File: config.mk
export PLATFORM = asap7
export DESIGN_NAME = camerica_regfile
export DESIGN_NICKNAME = d
export VERILOG_FILES = /design/src/rtl/camerica_regfile.sv
export SDC_FILE = /design/constraint.sdc
export NUM_CORES = 1
export LEC_CHECK = 0
export ABC_AREA = 0
export BUFFER_PORTS_ARGS = -buffer_cell BUFx4_ASAP7_75t_R
export CAP_MARGIN = 20
export CORE_ASPECT_RATIO = 1.5
export CORE_MARGIN = 1
export CORE_UTILIZATION = 41
export CORNER = TC
export DETAILED_ROUTE_END_ITERATION = 10
export HOLD_SLACK_MARGIN = 10.0
export PLACE_DENSITY_LB_ADDON = 0.12
export RECOVER_POWER = 100
export SYNTH_ARGS = -nofsm -noshare
export SYNTH_HDL_FRONTEND = slang
export SYNTH_SLANG_ARGS = --single-unit
File: constraint.sdc
# times in ps, capacitances in fF
create_clock -name clk_i -period 255 [get_ports clk_i]
set_input_delay 38.25 -clock clk_i [delete_from_list [all_inputs] [get_ports clk_i]]
set_output_delay 38.25 -clock clk_i [all_outputs]
set_load 3 [all_outputs]
File: src/rtl/camerica_regfile.sv
// Dual-port mailbox/doorbell register file between an HPS master (port A) and a NIOS master (port B).
// Each port sees the same address map, with pending flags, irq enables and overflow counters mirrored per direction.
module camerica_regfile #(
    parameter int NUM_MBOX  = 2,
    parameter int NUM_FLAGS = 4,
    parameter int STATUS_W  = 8,
    parameter int CTRL_W    = 4,
    parameter int ADDR_W    = 4
) (
    input  logic                clk_i,
    input  logic                rst_ni,
    input  logic [ADDR_W-1:0]   a_address_i,
    input  logic                a_bus_enable_i,
    input  logic                a_rw_i,
    input  logic [31:0]         a_write_data_i,
    output logic [31:0]         a_read_data_o,
    output logic                a_acknowledge_o,
    output logic                a_irq_o,
    input  logic [ADDR_W-1:0]   b_address_i,
    input  logic                b_bus_enable_i,
    input  logic                b_rw_i,
    input  logic [31:0]         b_write_data_i,
    output logic [31:0]         b_read_data_o,
    output logic                b_acknowledge_o,
    output logic                b_irq_o,
    input  logic [STATUS_W-1:0] ext_status_i,
    output logic [CTRL_W-1:0]   ctrl_out_o
);

    localparam int M = NUM_MBOX;
    localparam logic [ADDR_W-1:0] ADDR_STATUS = ADDR_W'(2*M);
    localparam logic [ADDR_W-1:0] ADDR_OWN    = ADDR_W'(2*M + 1);
    localparam logic [ADDR_W-1:0] ADDR_PEER   = ADDR_W'(2*M + 2);
    localparam logic [ADDR_W-1:0] ADDR_CTRL   = ADDR_W'(2*M + 3);
    localparam logic [ADDR_W-1:0] ADDR_OVF    = ADDR_W'(2*M + 4);

    logic [31:0]          a2b_mbox_q [M];
    logic [31:0]          b2a_mbox_q [M];
    logic                 a_ack_q, b_ack_q;
    logic [31:0]          a_rdata_q, a_rdata_d;
    logic [31:0]          b_rdata_q, b_rdata_d;
    logic [NUM_FLAGS-1:0] a2b_pend_q, a2b_pend_d;
    logic [NUM_FLAGS-1:0] b2a_pend_q, b2a_pend_d;
    logic [7:0]           a2b_ovf_q, a2b_ovf_d;
    logic [7:0]           b2a_ovf_q, b2a_ovf_d;
    logic [NUM_FLAGS-1:0] a_irqen_q, a_irqen_d;
    logic [NUM_FLAGS-1:0] b_irqen_q, b_irqen_d;
    logic [CTRL_W-1:0]    ctrl_q, ctrl_d;
    logic                 a_irq_q, a_irq_d;
    logic                 b_irq_q, b_irq_d;

    // A port only accepts while its acknowledge is low, giving one access per two cycles.
    logic a_acc, a_rd, a_wr, b_acc, b_rd, b_wr;
    assign a_acc = a_bus_enable_i & ~a_ack_q;
    assign b_acc = b_bus_enable_i & ~b_ack_q;
    assign a_rd  = a_acc &  a_rw_i;
    assign a_wr  = a_acc & ~a_rw_i;
    assign b_rd  = b_acc &  b_rw_i;
    assign b_wr  = b_acc & ~b_rw_i;

    logic a_wr_own, a_wr_peer, a_wr_ctrl, a_wr_ovf;
    logic b_wr_own, b_wr_peer, b_wr_ctrl, b_wr_ovf;
    assign a_wr_own  = a_wr && (a_address_i == ADDR_OWN);
    assign a_wr_peer = a_wr && (a_address_i == ADDR_PEER);
    assign a_wr_ctrl = a_wr && (a_address_i == ADDR_CTRL);
    assign a_wr_ovf  = a_wr && (a_address_i == ADDR_OVF);
    assign b_wr_own  = b_wr && (b_address_i == ADDR_OWN);
    assign b_wr_peer = b_wr && (b_address_i == ADDR_PEER);
    assign b_wr_ctrl = b_wr && (b_address_i == ADDR_CTRL);
    assign b_wr_ovf  = b_wr && (b_address_i == ADDR_OVF);

    logic [NUM_FLAGS-1:0] a_set, a_clr, b_set, b_clr;
    assign a_set = a_wr_peer ? a_write_data_i[NUM_FLAGS-1:0] : '0;
    assign a_clr = a_wr_own  ? a_write_data_i[NUM_FLAGS-1:0] : '0;
    assign b_set = b_wr_peer ? b_write_data_i[NUM_FLAGS-1:0] : '0;
    assign b_clr = b_wr_own  ? b_write_data_i[NUM_FLAGS-1:0] : '0;

    genvar gi;
    generate
        for (gi = 0; gi < M; gi++) begin : g_mbox
            always_ff @(posedge clk_i or negedge rst_ni) begin
                if (!rst_ni) begin
                    a2b_mbox_q[gi] <= '0;
                    b2a_mbox_q[gi] <= '0;
                end else begin
                    if (a_wr && (a_address_i == ADDR_W'(gi)))
                        a2b_mbox_q[gi] <= a_write_data_i;
                    if (b_wr && (b_address_i == ADDR_W'(M + gi)))
                        b2a_mbox_q[gi] <= b_write_data_i;
                end
            end
        end
    endgenerate

    // Set beats clear when both hit the same bit in one cycle.
    always_comb begin
        a2b_pend_d = (a2b_pend_q & ~b_clr) | a_set;
        b2a_pend_d = (b2a_pend_q & ~a_clr) | b_set;

        a2b_ovf_d = a2b_ovf_q;
        if (b_wr_ovf)
            a2b_ovf_d = '0;
        else if (|(a_set & a2b_pend_q) && (a2b_ovf_q != 8'hFF))
            a2b_ovf_d = a2b_ovf_q + 8'd1;

        b2a_ovf_d = b2a_ovf_q;
        if (a_wr_ovf)
            b2a_ovf_d = '0;
        else if (|(b_set & b2a_pend_q) && (b2a_ovf_q != 8'hFF))
            b2a_ovf_d = b2a_ovf_q + 8'd1;

        a_irqen_d = a_wr_ctrl ? a_write_data_i[NUM_FLAGS-1:0] : a_irqen_q;
        ctrl_d    = a_wr_ctrl ? CTRL_W'(a_write_data_i >> 16) : ctrl_q;
        b_irqen_d = b_wr_ctrl ? b_write_data_i[NUM_FLAGS-1:0] : b_irqen_q;

        a_irq_d = |(b2a_pend_q & a_irqen_q);
        b_irq_d = |(a2b_pend_q & b_irqen_q);
    end

    always_comb begin
        a_rdata_d = '0;
        if (a_rd) begin
            for (int i = 0; i < M; i++) begin
                if (a_address_i == ADDR_W'(i))     a_rdata_d = a2b_mbox_q[i];
                if (a_address_i == ADDR_W'(M + i)) a_rdata_d = b2a_mbox_q[i];
            end
            case (a_address_i)
                ADDR_STATUS: a_rdata_d = 32'(ext_status_i);
                ADDR_OWN:    a_rdata_d = 32'(b2a_pend_q);
                ADDR_PEER:   a_rdata_d = 32'(a2b_pend_q);
                ADDR_CTRL:   a_rdata_d = 32'(a_irqen_q) | (32'(ctrl_q) << 16);
                ADDR_OVF:    a_rdata_d = {16'b0, b2a_ovf_q, a2b_ovf_q};
                default:     ;
            endcase
        end
    end

    always_comb begin
        b_rdata_d = '0;
        if (b_rd) begin
            for (int i = 0; i < M; i++) begin
                if (b_address_i == ADDR_W'(i))     b_rdata_d = a2b_mbox_q[i];
                if (b_address_i == ADDR_W'(M + i)) b_rdata_d = b2a_mbox_q[i];
            end
            case (b_address_i)
                ADDR_STATUS: b_rdata_d = 32'(ext_status_i);
                ADDR_OWN:    b_rdata_d = 32'(a2b_pend_q);
                ADDR_PEER:   b_rdata_d = 32'(b2a_pend_q);
                ADDR_CTRL:   b_rdata_d = 32'(b_irqen_q);
                ADDR_OVF:    b_rdata_d = {16'b0, b2a_ovf_q, a2b_ovf_q};
                default:     ;
            endcase
        end
    end

    always_ff @(posedge clk_i or negedge rst_ni) begin
        if (!rst_ni) begin
            a_ack_q    <= 1'b0;
            b_ack_q    <= 1'b0;
            a_rdata_q  <= '0;
            b_rdata_q  <= '0;
            a2b_pend_q <= '0;
            b2a_pend_q <= '0;
            a2b_ovf_q  <= '0;
            b2a_ovf_q  <= '0;
            a_irqen_q  <= '0;
            b_irqen_q  <= '0;
            ctrl_q     <= '0;
            a_irq_q    <= 1'b0;
            b_irq_q    <= 1'b0;
        end else begin
            a_ack_q    <= a_acc;
            b_ack_q    <= b_acc;
            a_rdata_q  <= a_rdata_d;
            b_rdata_q  <= b_rdata_d;
            a2b_pend_q <= a2b_pend_d;
            b2a_pend_q <= b2a_pend_d;
            a2b_ovf_q  <= a2b_ovf_d;
            b2a_ovf_q  <= b2a_ovf_d;
            a_irqen_q  <= a_irqen_d;
            b_irqen_q  <= b_irqen_d;
            ctrl_q     <= ctrl_d;
            a_irq_q    <= a_irq_d;
            b_irq_q    <= b_irq_d;
        end
    end

    assign a_read_data_o   = a_rdata_q;
    assign a_acknowledge_o = a_ack_q;
    assign a_irq_o         = a_irq_q;
    assign b_read_data_o   = b_rdata_q;
    assign b_acknowledge_o = b_ack_q;
    assign b_irq_o         = b_irq_q;
    assign ctrl_out_o      = ctrl_q;

endmodule

# Word level (Yosys, flattened, before mapping)
# Index checks and enable logic that the tools add are counted.
# word_totals
wordCells	100
regBits	232
# classes
n_reduce_logical	22
bitwise_logic	21
mux	20
addsub	2
n_eq_ne	18
# ops
cell	count
$mux W32	10
$pmux W32 S5	2
$eq A4 B3 Y1 const B	8
$mux W8	4
$and A4 B4 Y4	6
$or A4 B20 Y20	1
$add A8 B1 Y8 const B	2
$eq A4 B2 Y1 const B	4
$mux W4	4
$ne A8 B8 Y1 const B	2
$reduce_or A4 Y1	4
$logic_and A1 B1 Y1	14
$eq A4 B1 Y1 const B	2
$eq A4 B4 Y1 const B	2
$logic_not A4 Y1	2
$not A4 Y4	2
$or A4 B4 Y4	2
$and A1 B1 Y1	6
$not A1 Y1	4
$reduce_bool A2 Y1	2

# Depth between registers and ports, before layout
# Gate-level depths: netlist of the first run.
# depth
depth_word	10
ltp_mapped	7
depth_no_buf	5

# Worst setup path before layout of the first run
# No wires, ideal clock.
# synth_timing
path_kind	register -> register
from	register a_ack_q (netlist: a_acknowledge_o)
to	register a_irqen_q[3]
slack_ps	-1.8
stages_incl_launch_ff	8
t_arrival_ps	238.0
setup_ps	18.8
cell_sequence	DFFASRHQNx1 -> AND2x2 -> NAND2x2 -> OR2x2 -> BUFx2 -> BUFx2 -> NAND2x1 -> OA21x2
# synth_between
elab_chain_len	4
# synth_rtl
element	line_no	text
start: declaration	39	logic a_ack_q, b_ack_q;
start signal: assignment	158	a_ack_q <= 1'b0;
start signal: assignment	172	a_ack_q <= a_acc;
$not A1 Y1	54	assign a_acc = a_bus_enable_i & ~a_ack_q;
$and A1 B1 Y1	54	
via a_acc	53	logic a_acc, a_rd, a_wr, b_acc, b_rd, b_wr;
$and A1 B1 Y1	57	assign a_wr = a_acc & ~a_rw_i;
$logic_and A1 B1 Y1	65	assign a_wr_ctrl = a_wr && (a_address_i == ADDR_CTRL);
end signal: assignment	180	a_irqen_q <= a_irqen_d;
end: declaration	46	logic [NUM_FLAGS-1:0] a_irqen_q, a_irqen_d;
# The timed path passes the listed nets, and every way through them passes these cells.
# A chain may end at the register's enable or synchronous reset.

# Final worst setup path of the first run
# layout_timing
from	register a_ack_q (netlist: a_acknowledge_o)
to	register a2b_mbox_q[30] in the netlist's numbering
# layout_between
elab_chain_len	4
# layout_rtl
element	line_no	text
$not A1 Y1	54	
$and A1 B1 Y1	54	
via a_acc	53	
$and A1 B1 Y1	57	
$logic_and A1 B1 Y1	86	if (a_wr && (a_address_i == ADDR_W'(gi)))
end signal: indexed assignment	87	a2b_mbox_q[gi] <= a_write_data_i;
end: declaration	37	logic [31:0] a2b_mbox_q [M];
# The timed path passes the listed nets, and every way through them passes these cells.

==> impl_metrics.ini, run 1 <==
[routing]
wl_m4_um = 415
vias = 13200
drt-initial-drc-count = 319
vias_per_cell = 7.11
avgRoutedWirePerCell_um = 2.47
firstDrtPassIters = 4
routedLengthm2_mm = 1.58
wl_m3_mm = 2.46
route.detailed.drc = 0
routed_wl_mm = 4.58
ant_nets = 0

[power_and_ir_drop]
swShare_pct = 31.0
power.density_nw_per_um2 = 12500
p_comb_share_pct = 26.2
intPower_w = 0.00193
p_seq_share_pct = 46.5
p_total_w = 0.00280
p_clk_share_pct = 27.3
leakage_nw = 179
vdd_drop_max_v = 0.00831
p_switching_w = 0.000868

[critical_path]
startpoint_type = register
cp.arrival_ps = 315
crit_type = reg2reg
worstPathMaxFanout = 18
end_kind = register
required_ps = 319

[synthesis]
ys.flop_type = DFFASRHQNx1
ys_seq_area_share_pct = 52.2
postSynth.asyncResetShare_pct = 100
syn_area_um2 = 169
synth_cell_types = 36
synth.avg_cell_area_um2 = 0.158
synth_cells = 1064
ys_warn_count = 1
synth-seq-cells = 232

[floorplanning]
die_x_um = 18.6
core_area_um2 = 406
die-area_um2 = 498
start_util_pct = 41.5
ios = 158
die_h_um = 26.8
fp-row-count = 91

[global_routing]
m2_usage_pct = 24.1
grt_util_m3_pct = 24.3
track_usage_pct = 10.9
use_m4_pct = 2.15
grt_max_degree = 65
grt_pass1_vias = 12100
grt-busiest-layer = M3
grt-ovfl-total = 0
grt_pass1_wl_mm = 6.85

[hold_path]
hold_path.class = in2reg

[sta]
max_slew_margin_pct = 8.29
slew_viol_final = 0
timing.final.crit_share_pct = 98.5
finalSetupTns_ps = 0
hold_violations = 0
fin_worst_skew_ps = 7.78
finalWorstPathRequiredPeriod_ps = 251
setup_viol = 0
rsz0062_at_grt = yes
fmaxAchievable_mhz = 3980
tightestPinTransition_ps = 293

[cells_and_area]
register_area_um2 = 87.9
multi_input_area_um2 = 70.4
fillCellCount = 2191
drive_gt1_share_pct = 40.1
layout_common_cells = DFFASRHQNx1 (232), TIEHIx1 (232), BUFx2 (163)
antenna_cells = 0
area_growth_pct = 32.9
nets = 1752

[clock_network]
clk_pin_slew_ps = 16
clockRootBuffer = BUFx8
cts.sinks = 232
htree_levels = 1
cts_tree = done
clock_latency_ps = 84
cts_buffers = 14
clk_path_buf_depth = 3

[placement]
dpl.hpwl_mm = 3.29
portBuffers = 157
routabilityCongestion = 0.578

[outcome]
status = complete, no violations

[flow_run]
drv_cap = 0
[stage by stage]
stage / std cells / instance area (µm²) / utilization, % / worst slack (ps) / hold WS (ps)
final: 1852 / 224 / 55.2 / 3.88 / 13.7
after global routing: 1852 / 224 / 55.2 / -5.11 / 11.1
after CTS: 1844 / 223 / 54.8 / -0.893 / 10.1
after detailed placement: 1677 / 207 / 51.0 / -19.9 / 39.2
after global placement: 1677 / 207 / 51.0 / -19.0 / 39.0
after floorplan: 1295 / 179 / - / 1.22 / 17.1
[timing repair]
item / CTS / global route
endpoints found under the hold margin: 308 / 2
pin swaps: 0 / 4
setup endpoints to repair: 12 / 80
hold buffers: 147 / 1
gates cloned: 0 / 2
setup buffers: 0 / 5
resized for setup: 1 / 12
[Yosys cell counts, types with 12 or more instances]
| cell | count | share of area (%) |
|---|---|---|
| OR3x1 | 15 | 0.78 |
| NOR2x1 | 134 | 7.0 |
| INVx1 | 112 | 2.9 |
| BUFx3 | 19 | 0.99 |
| OR2x2 | 12 | 0.62 |
| OAI22x1 | 14 | 1.2 |
| AOI21x1 | 39 | 2.7 |
| OA22x2 | 34 | 2.9 |
| DFFASRHQNx1 | 232 | 52 |
| OR4x1 | 12 | 0.73 |
| AND3x1 | 13 | 0.67 |
| NAND2x1 | 58 | 3.0 |
| OA21x2 | 84 | 5.1 |
| BUFx2 | 46 | 2.0 |
| OA222x2 | 62 | 6.4 |
| AO21x1 | 106 | 5.5 |
[routing by layer]
layer / vias up / share of wire (%)
M7: - / 0
M6: 0 / 0
M5: 0 / 2.5
M4: 102 / 9.1
M3: 852 / 54
M2: 7493 / 35
M1: 4718 / -
[cells by family after synthesis]
| logic type | Yosys count | synth area share (%) |
|---|---|---|
| compound gates | 374 | 26.8 |
| buf+inv | 182 | 6.27 |
| flops | 232 | 52.2 |
| other cells | 1 | 0.0259 |
| simple gates | 275 | 14.8 |
[flip-flops by register name (all words and copies together), names as in the netlist]
name and count:
a2b_mbox_q 64, a2b_ovf_q 8, a2b_pend_q 4, a_acknowledge_o 1, a_irq_o 1, a_irqen_q 4
a_read_data_o 32, b2a_mbox_q 64, b2a_ovf_q 8, b2a_pend_q 4, b_acknowledge_o 1, b_irq_o 1
b_irqen_q 4, b_read_data_o 32, ctrl_out_o 4
[final timing paths]
path,from,to,slack [ps],cells after the start
hold / removal,b_write_data_i[0],b2a_mbox_q[32],14,3
hold reg to reg,b2a_mbox_q[4],b_read_data_o[4],72,2
min in group asynchronous,rst_ni,a2b_ovf_q[4],49,5
setup / recovery,a_acknowledge_o,a2b_mbox_q[30],4,6
setup reg to reg,a_acknowledge_o,a2b_mbox_q[30],4,6
max in group asynchronous,rst_ni,b2a_mbox_q[21],86,5
[power groups by stage]
stage	Combinational (W)	Clock, W	Sequential (W)
after floorplan	0.000473	0	0.00131
after global routing	0.000766	0.000798	0.00131
after CTS	0.000729	0.000769	0.00130
after detailed placement	0.000686	0	0.00132
final	0.000733	0.000766	0.00130
after global placement	0.000680	0	0.00132
[area by class of cell]
type                    instances  share of cell area (%)
flip-flops and latches        232                    39.3
well taps                     182                    2.37
repair buffers                424                    18.0
inverters                     113                    2.22
clock inverters                 1                  0.0325
clock buffers                  19                    2.17
tie cells                     232                    4.53
multi-input cells             649                    31.4
[worst max-delay path, stage by stage, from the launching register on]
cell,delay [ps]
DFFASRHQNx1,61
AND2x2,29
NAND2x2,28
NOR2x2,35
BUFx6f,33
NOR2x1,17
AO21x1,18
Power figures use the tool's default switching activity.
==> run 2: changes to the inputs <==
--- a/config.mk
+++ b/config.mk
@@ -5,7 +5,7 @@
 export SDC_FILE = /design/constraint.sdc
 export NUM_CORES = 1
 export LEC_CHECK = 0
-export ABC_AREA = 0
+export ABC_AREA = 1
 export BUFFER_PORTS_ARGS = -buffer_cell BUFx4_ASAP7_75t_R
 export CAP_MARGIN = 20
 export CORE_ASPECT_RATIO = 1.5
==> impl_metrics.ini, run 2 <==
[outcome]
status = complete, but fails checks
violations = negative setup slack

[synthesis]
ys.flop_type = DFFASRHQNx1
synth_cells = 1314
synth.most_common_cell = INVx1
ys_warn_count = 1
yosys-top-cells-count = INVx1 (280), DFFASRHQNx1 (232), AO21x1 (145)
synth.avg_cell_area_um2 = 0.139
syn_area_um2 = 183
synth_cell_types = 33
ys_seq_area_share_pct = 48.2
synth_area_leaders = DFFASRHQNx1 (48%), AO21x1 (6.9%), INVx1 (6.7%)
postSynth.asyncResetShare_pct = 100
yosysTopAreaCellShare_pct = 48.2
synth-seq-cells = 232
synth_top_area_cell = DFFASRHQNx1

[placement]
dp_slack_ps = -36.4
dpl.hpwl_mm = 3.63
portBuffers = 157
routabilityCongestion = 0.613

[sta]
fmaxAchievable_mhz = 3620
finalWorstPathRequiredPeriod_ps = 277
slew_viol_final = 0
setup_ws_ps = -21.6
fin_worst_skew_ps = 8.13
rsz0062_at_grt = yes
max_slew_margin_pct = 48.3
hold_violations = 0
timing.final.crit_share_pct = 108
setup_viol = 110
tightestPinTransition_ps = 165

[floorplanning]
core_area_um2 = 440
die-area_um2 = 535
fp-row-count = 95
die_h_um = 27.8
start_util_pct = 41.5
die_x_um = 19.2
ios = 158

[routing]
routedLengthm2_mm = 1.82
routed_wl_mm = 5.35
wl_m4_um = 540
route.detailed.drc = 0
ant_nets = 0
vias_per_cell = 7.01
vias = 14900
wl_m3_mm = 2.89
firstDrtPassIters = 4
routed.top_layer = M7
drt-initial-drc-count = 356
avgRoutedWirePerCell_um = 2.52

[critical_path]
reg2reg_slack_ps = -22
cpPeakStageDelay_ps = 62
cpMaxStageDelayCell = DFFASRHQNx1
required_ps = 319
end_kind = register
path_cells = NAND2x1 > NOR2x2 > BUFx6f > NAND3x2 > NOR2x1 > NOR2x1 > AOI21x1 > NAND2x1 > AOI21x1
worst_r2r_startpoint = b_acknowledge_o
r2r_cells = 9
crit_type = reg2reg
worstPathMaxFanout = 7
startpoint_type = register
cp.arrival_ps = 341
r2r-end = b2a_ovf_q[3]

[clock_network]
clock_latency_ps = 84
htree_levels = 1
clockRootBuffer = BUFx8
clk_pin_slew_ps = 17
cts_tree = done
cts_buffers = 14
clk_path_buf_depth = 3
cts.sinks = 232

[power_and_ir_drop]
leakage_nw = 214
power.density_nw_per_um2 = 9810
vdd_drop_max_v = 0.00546

[cells_and_area]
antenna_cells = 0
drive_gt1_share_pct = 31.6
fillCellCount = 2426
layout_common_cells = INVx1 (279), DFFASRHQNx1 (232), TIEHIx1 (232)
area_growth_pct = 35.4
fin_util_pct = 56.1
nets = 2013
mostFrequentLayoutCell = INVx1
largestRegisters = a2b_mbox_q x64, b2a_mbox_q x64

[global_routing]
grt_pass1_vias = 12900
grt_pass1_wl_mm = 7.44
grt_max_degree = 38
track_usage_pct = 11.3
grt-ovfl-total = 0

[hold_path]
hold_path_end = b2a_mbox_q[27]
hold_path.class = in2reg
worstHoldStart = b_write_data_i[27]
holdPathStages = 4

[flow_run]
drv_cap = 0
## run 2: cell types whose count changed after synthesis, moves of 34 or more
cell and delta:
AO22x1 +34, OA222x2 -62, OA21x2 -72, OA22x2 -34, AO32x1 +37, AND3x1 +59
AO21x1 +39, OA211x2 +36, INVx1 +168, AOI22x1 +35
## run 2: layout make-up
type / instances / area, µm² / share of cell area, %
Clock buffer: 22 / 5.25 / 2.12
Clock inverter: 1 / 0.0729 / 0.0295
Inverter: 284 / 12.5 / 5.07
Multi-Input combinational cell: 725 / 80.1 / 32.4
Sequential cell: 232 / 87.9 / 35.6
Tap cell: 190 / 5.54 / 2.24
Tie cell: 232 / 10.1 / 4.11
Timing Repair Buffer: 438 / 45.5 / 18.4
## run 2: worst max-delay path, delay by kind of cell (launching register included)
family	cells	cell delay [ps]
and+or+nand+nor	6	105
AOI/OAI and AO/OA	2	60
DFF	1	62
buffers and inverters	1	25
## run 2: kinds of logic (layout without fill, tap and decap cells)
logic type                Yosys count  after routing  synth area share (%)
xor gates and xnor gates            7              7                 0.615
buffers and inverters             357            745                  9.97
AOI/OAI and AO/OA                 405            405                  25.1
DFF                               232            232                  48.2
and+or+nand+nor                   312            313                  16.2
other                               1            232                0.0240
## run 2: metal layers
metal	GRT usage (%)	up-vias
M4	1.94	104
M2	25.0	8431
M3	25.7	1018
M5	1.80	2
M6	0	2
M1	-	5333
M7	0	-
## run 2: report_power, final
part / internal (W) / switching [W]
logic: 0.000263 / 0.000366
registers: 0.000929 / 0.0000623
clock network: 0.000426 / 0.000378
total: 0.00162 / 0.000806
## run 2: worst max path at each step
stage	end	from	cells after the start
after floorplan	b2a_ovf_q[2]	b2a_ovf_q[0]	8
after global placement	a2b_ovf_q[1]	b_acknowledge_o	8
after detailed placement	a2b_ovf_q[1]	b_acknowledge_o	8
after CTS	b2a_ovf_q[0]	b_acknowledge_o	8
after global routing	b2a_ovf_q[0]	b_acknowledge_o	9
final	b2a_ovf_q[3]	b_acknowledge_o	9
## run 2: stage by stage
step                cell area, µm²  instances  total power (W)  hold slack [ps]  setup TNS (ps)
floorplan                      193       1545          0.00140             17.1            -363
global placement               221       1940          0.00158             44.9            -827
detailed placement             221       1940          0.00158             43.8           -1142
CTS                            235       2066          0.00240             10.0            -152
global route                   247       2124          0.00249             10.1           -1796
finish                         247       2124          0.00242             12.6            -820
## run 2: what timing repair did
action | in CTS | in global routing
cloned | 0 | 25
resized for setup | 15 | 146
pin swaps | 6 | 21
endpoints found under the hold margin | 208 | 4
endpoints found under the setup margin | 114 | 147
setup buffers | 3 | 31
hold buffers | 100 | 4
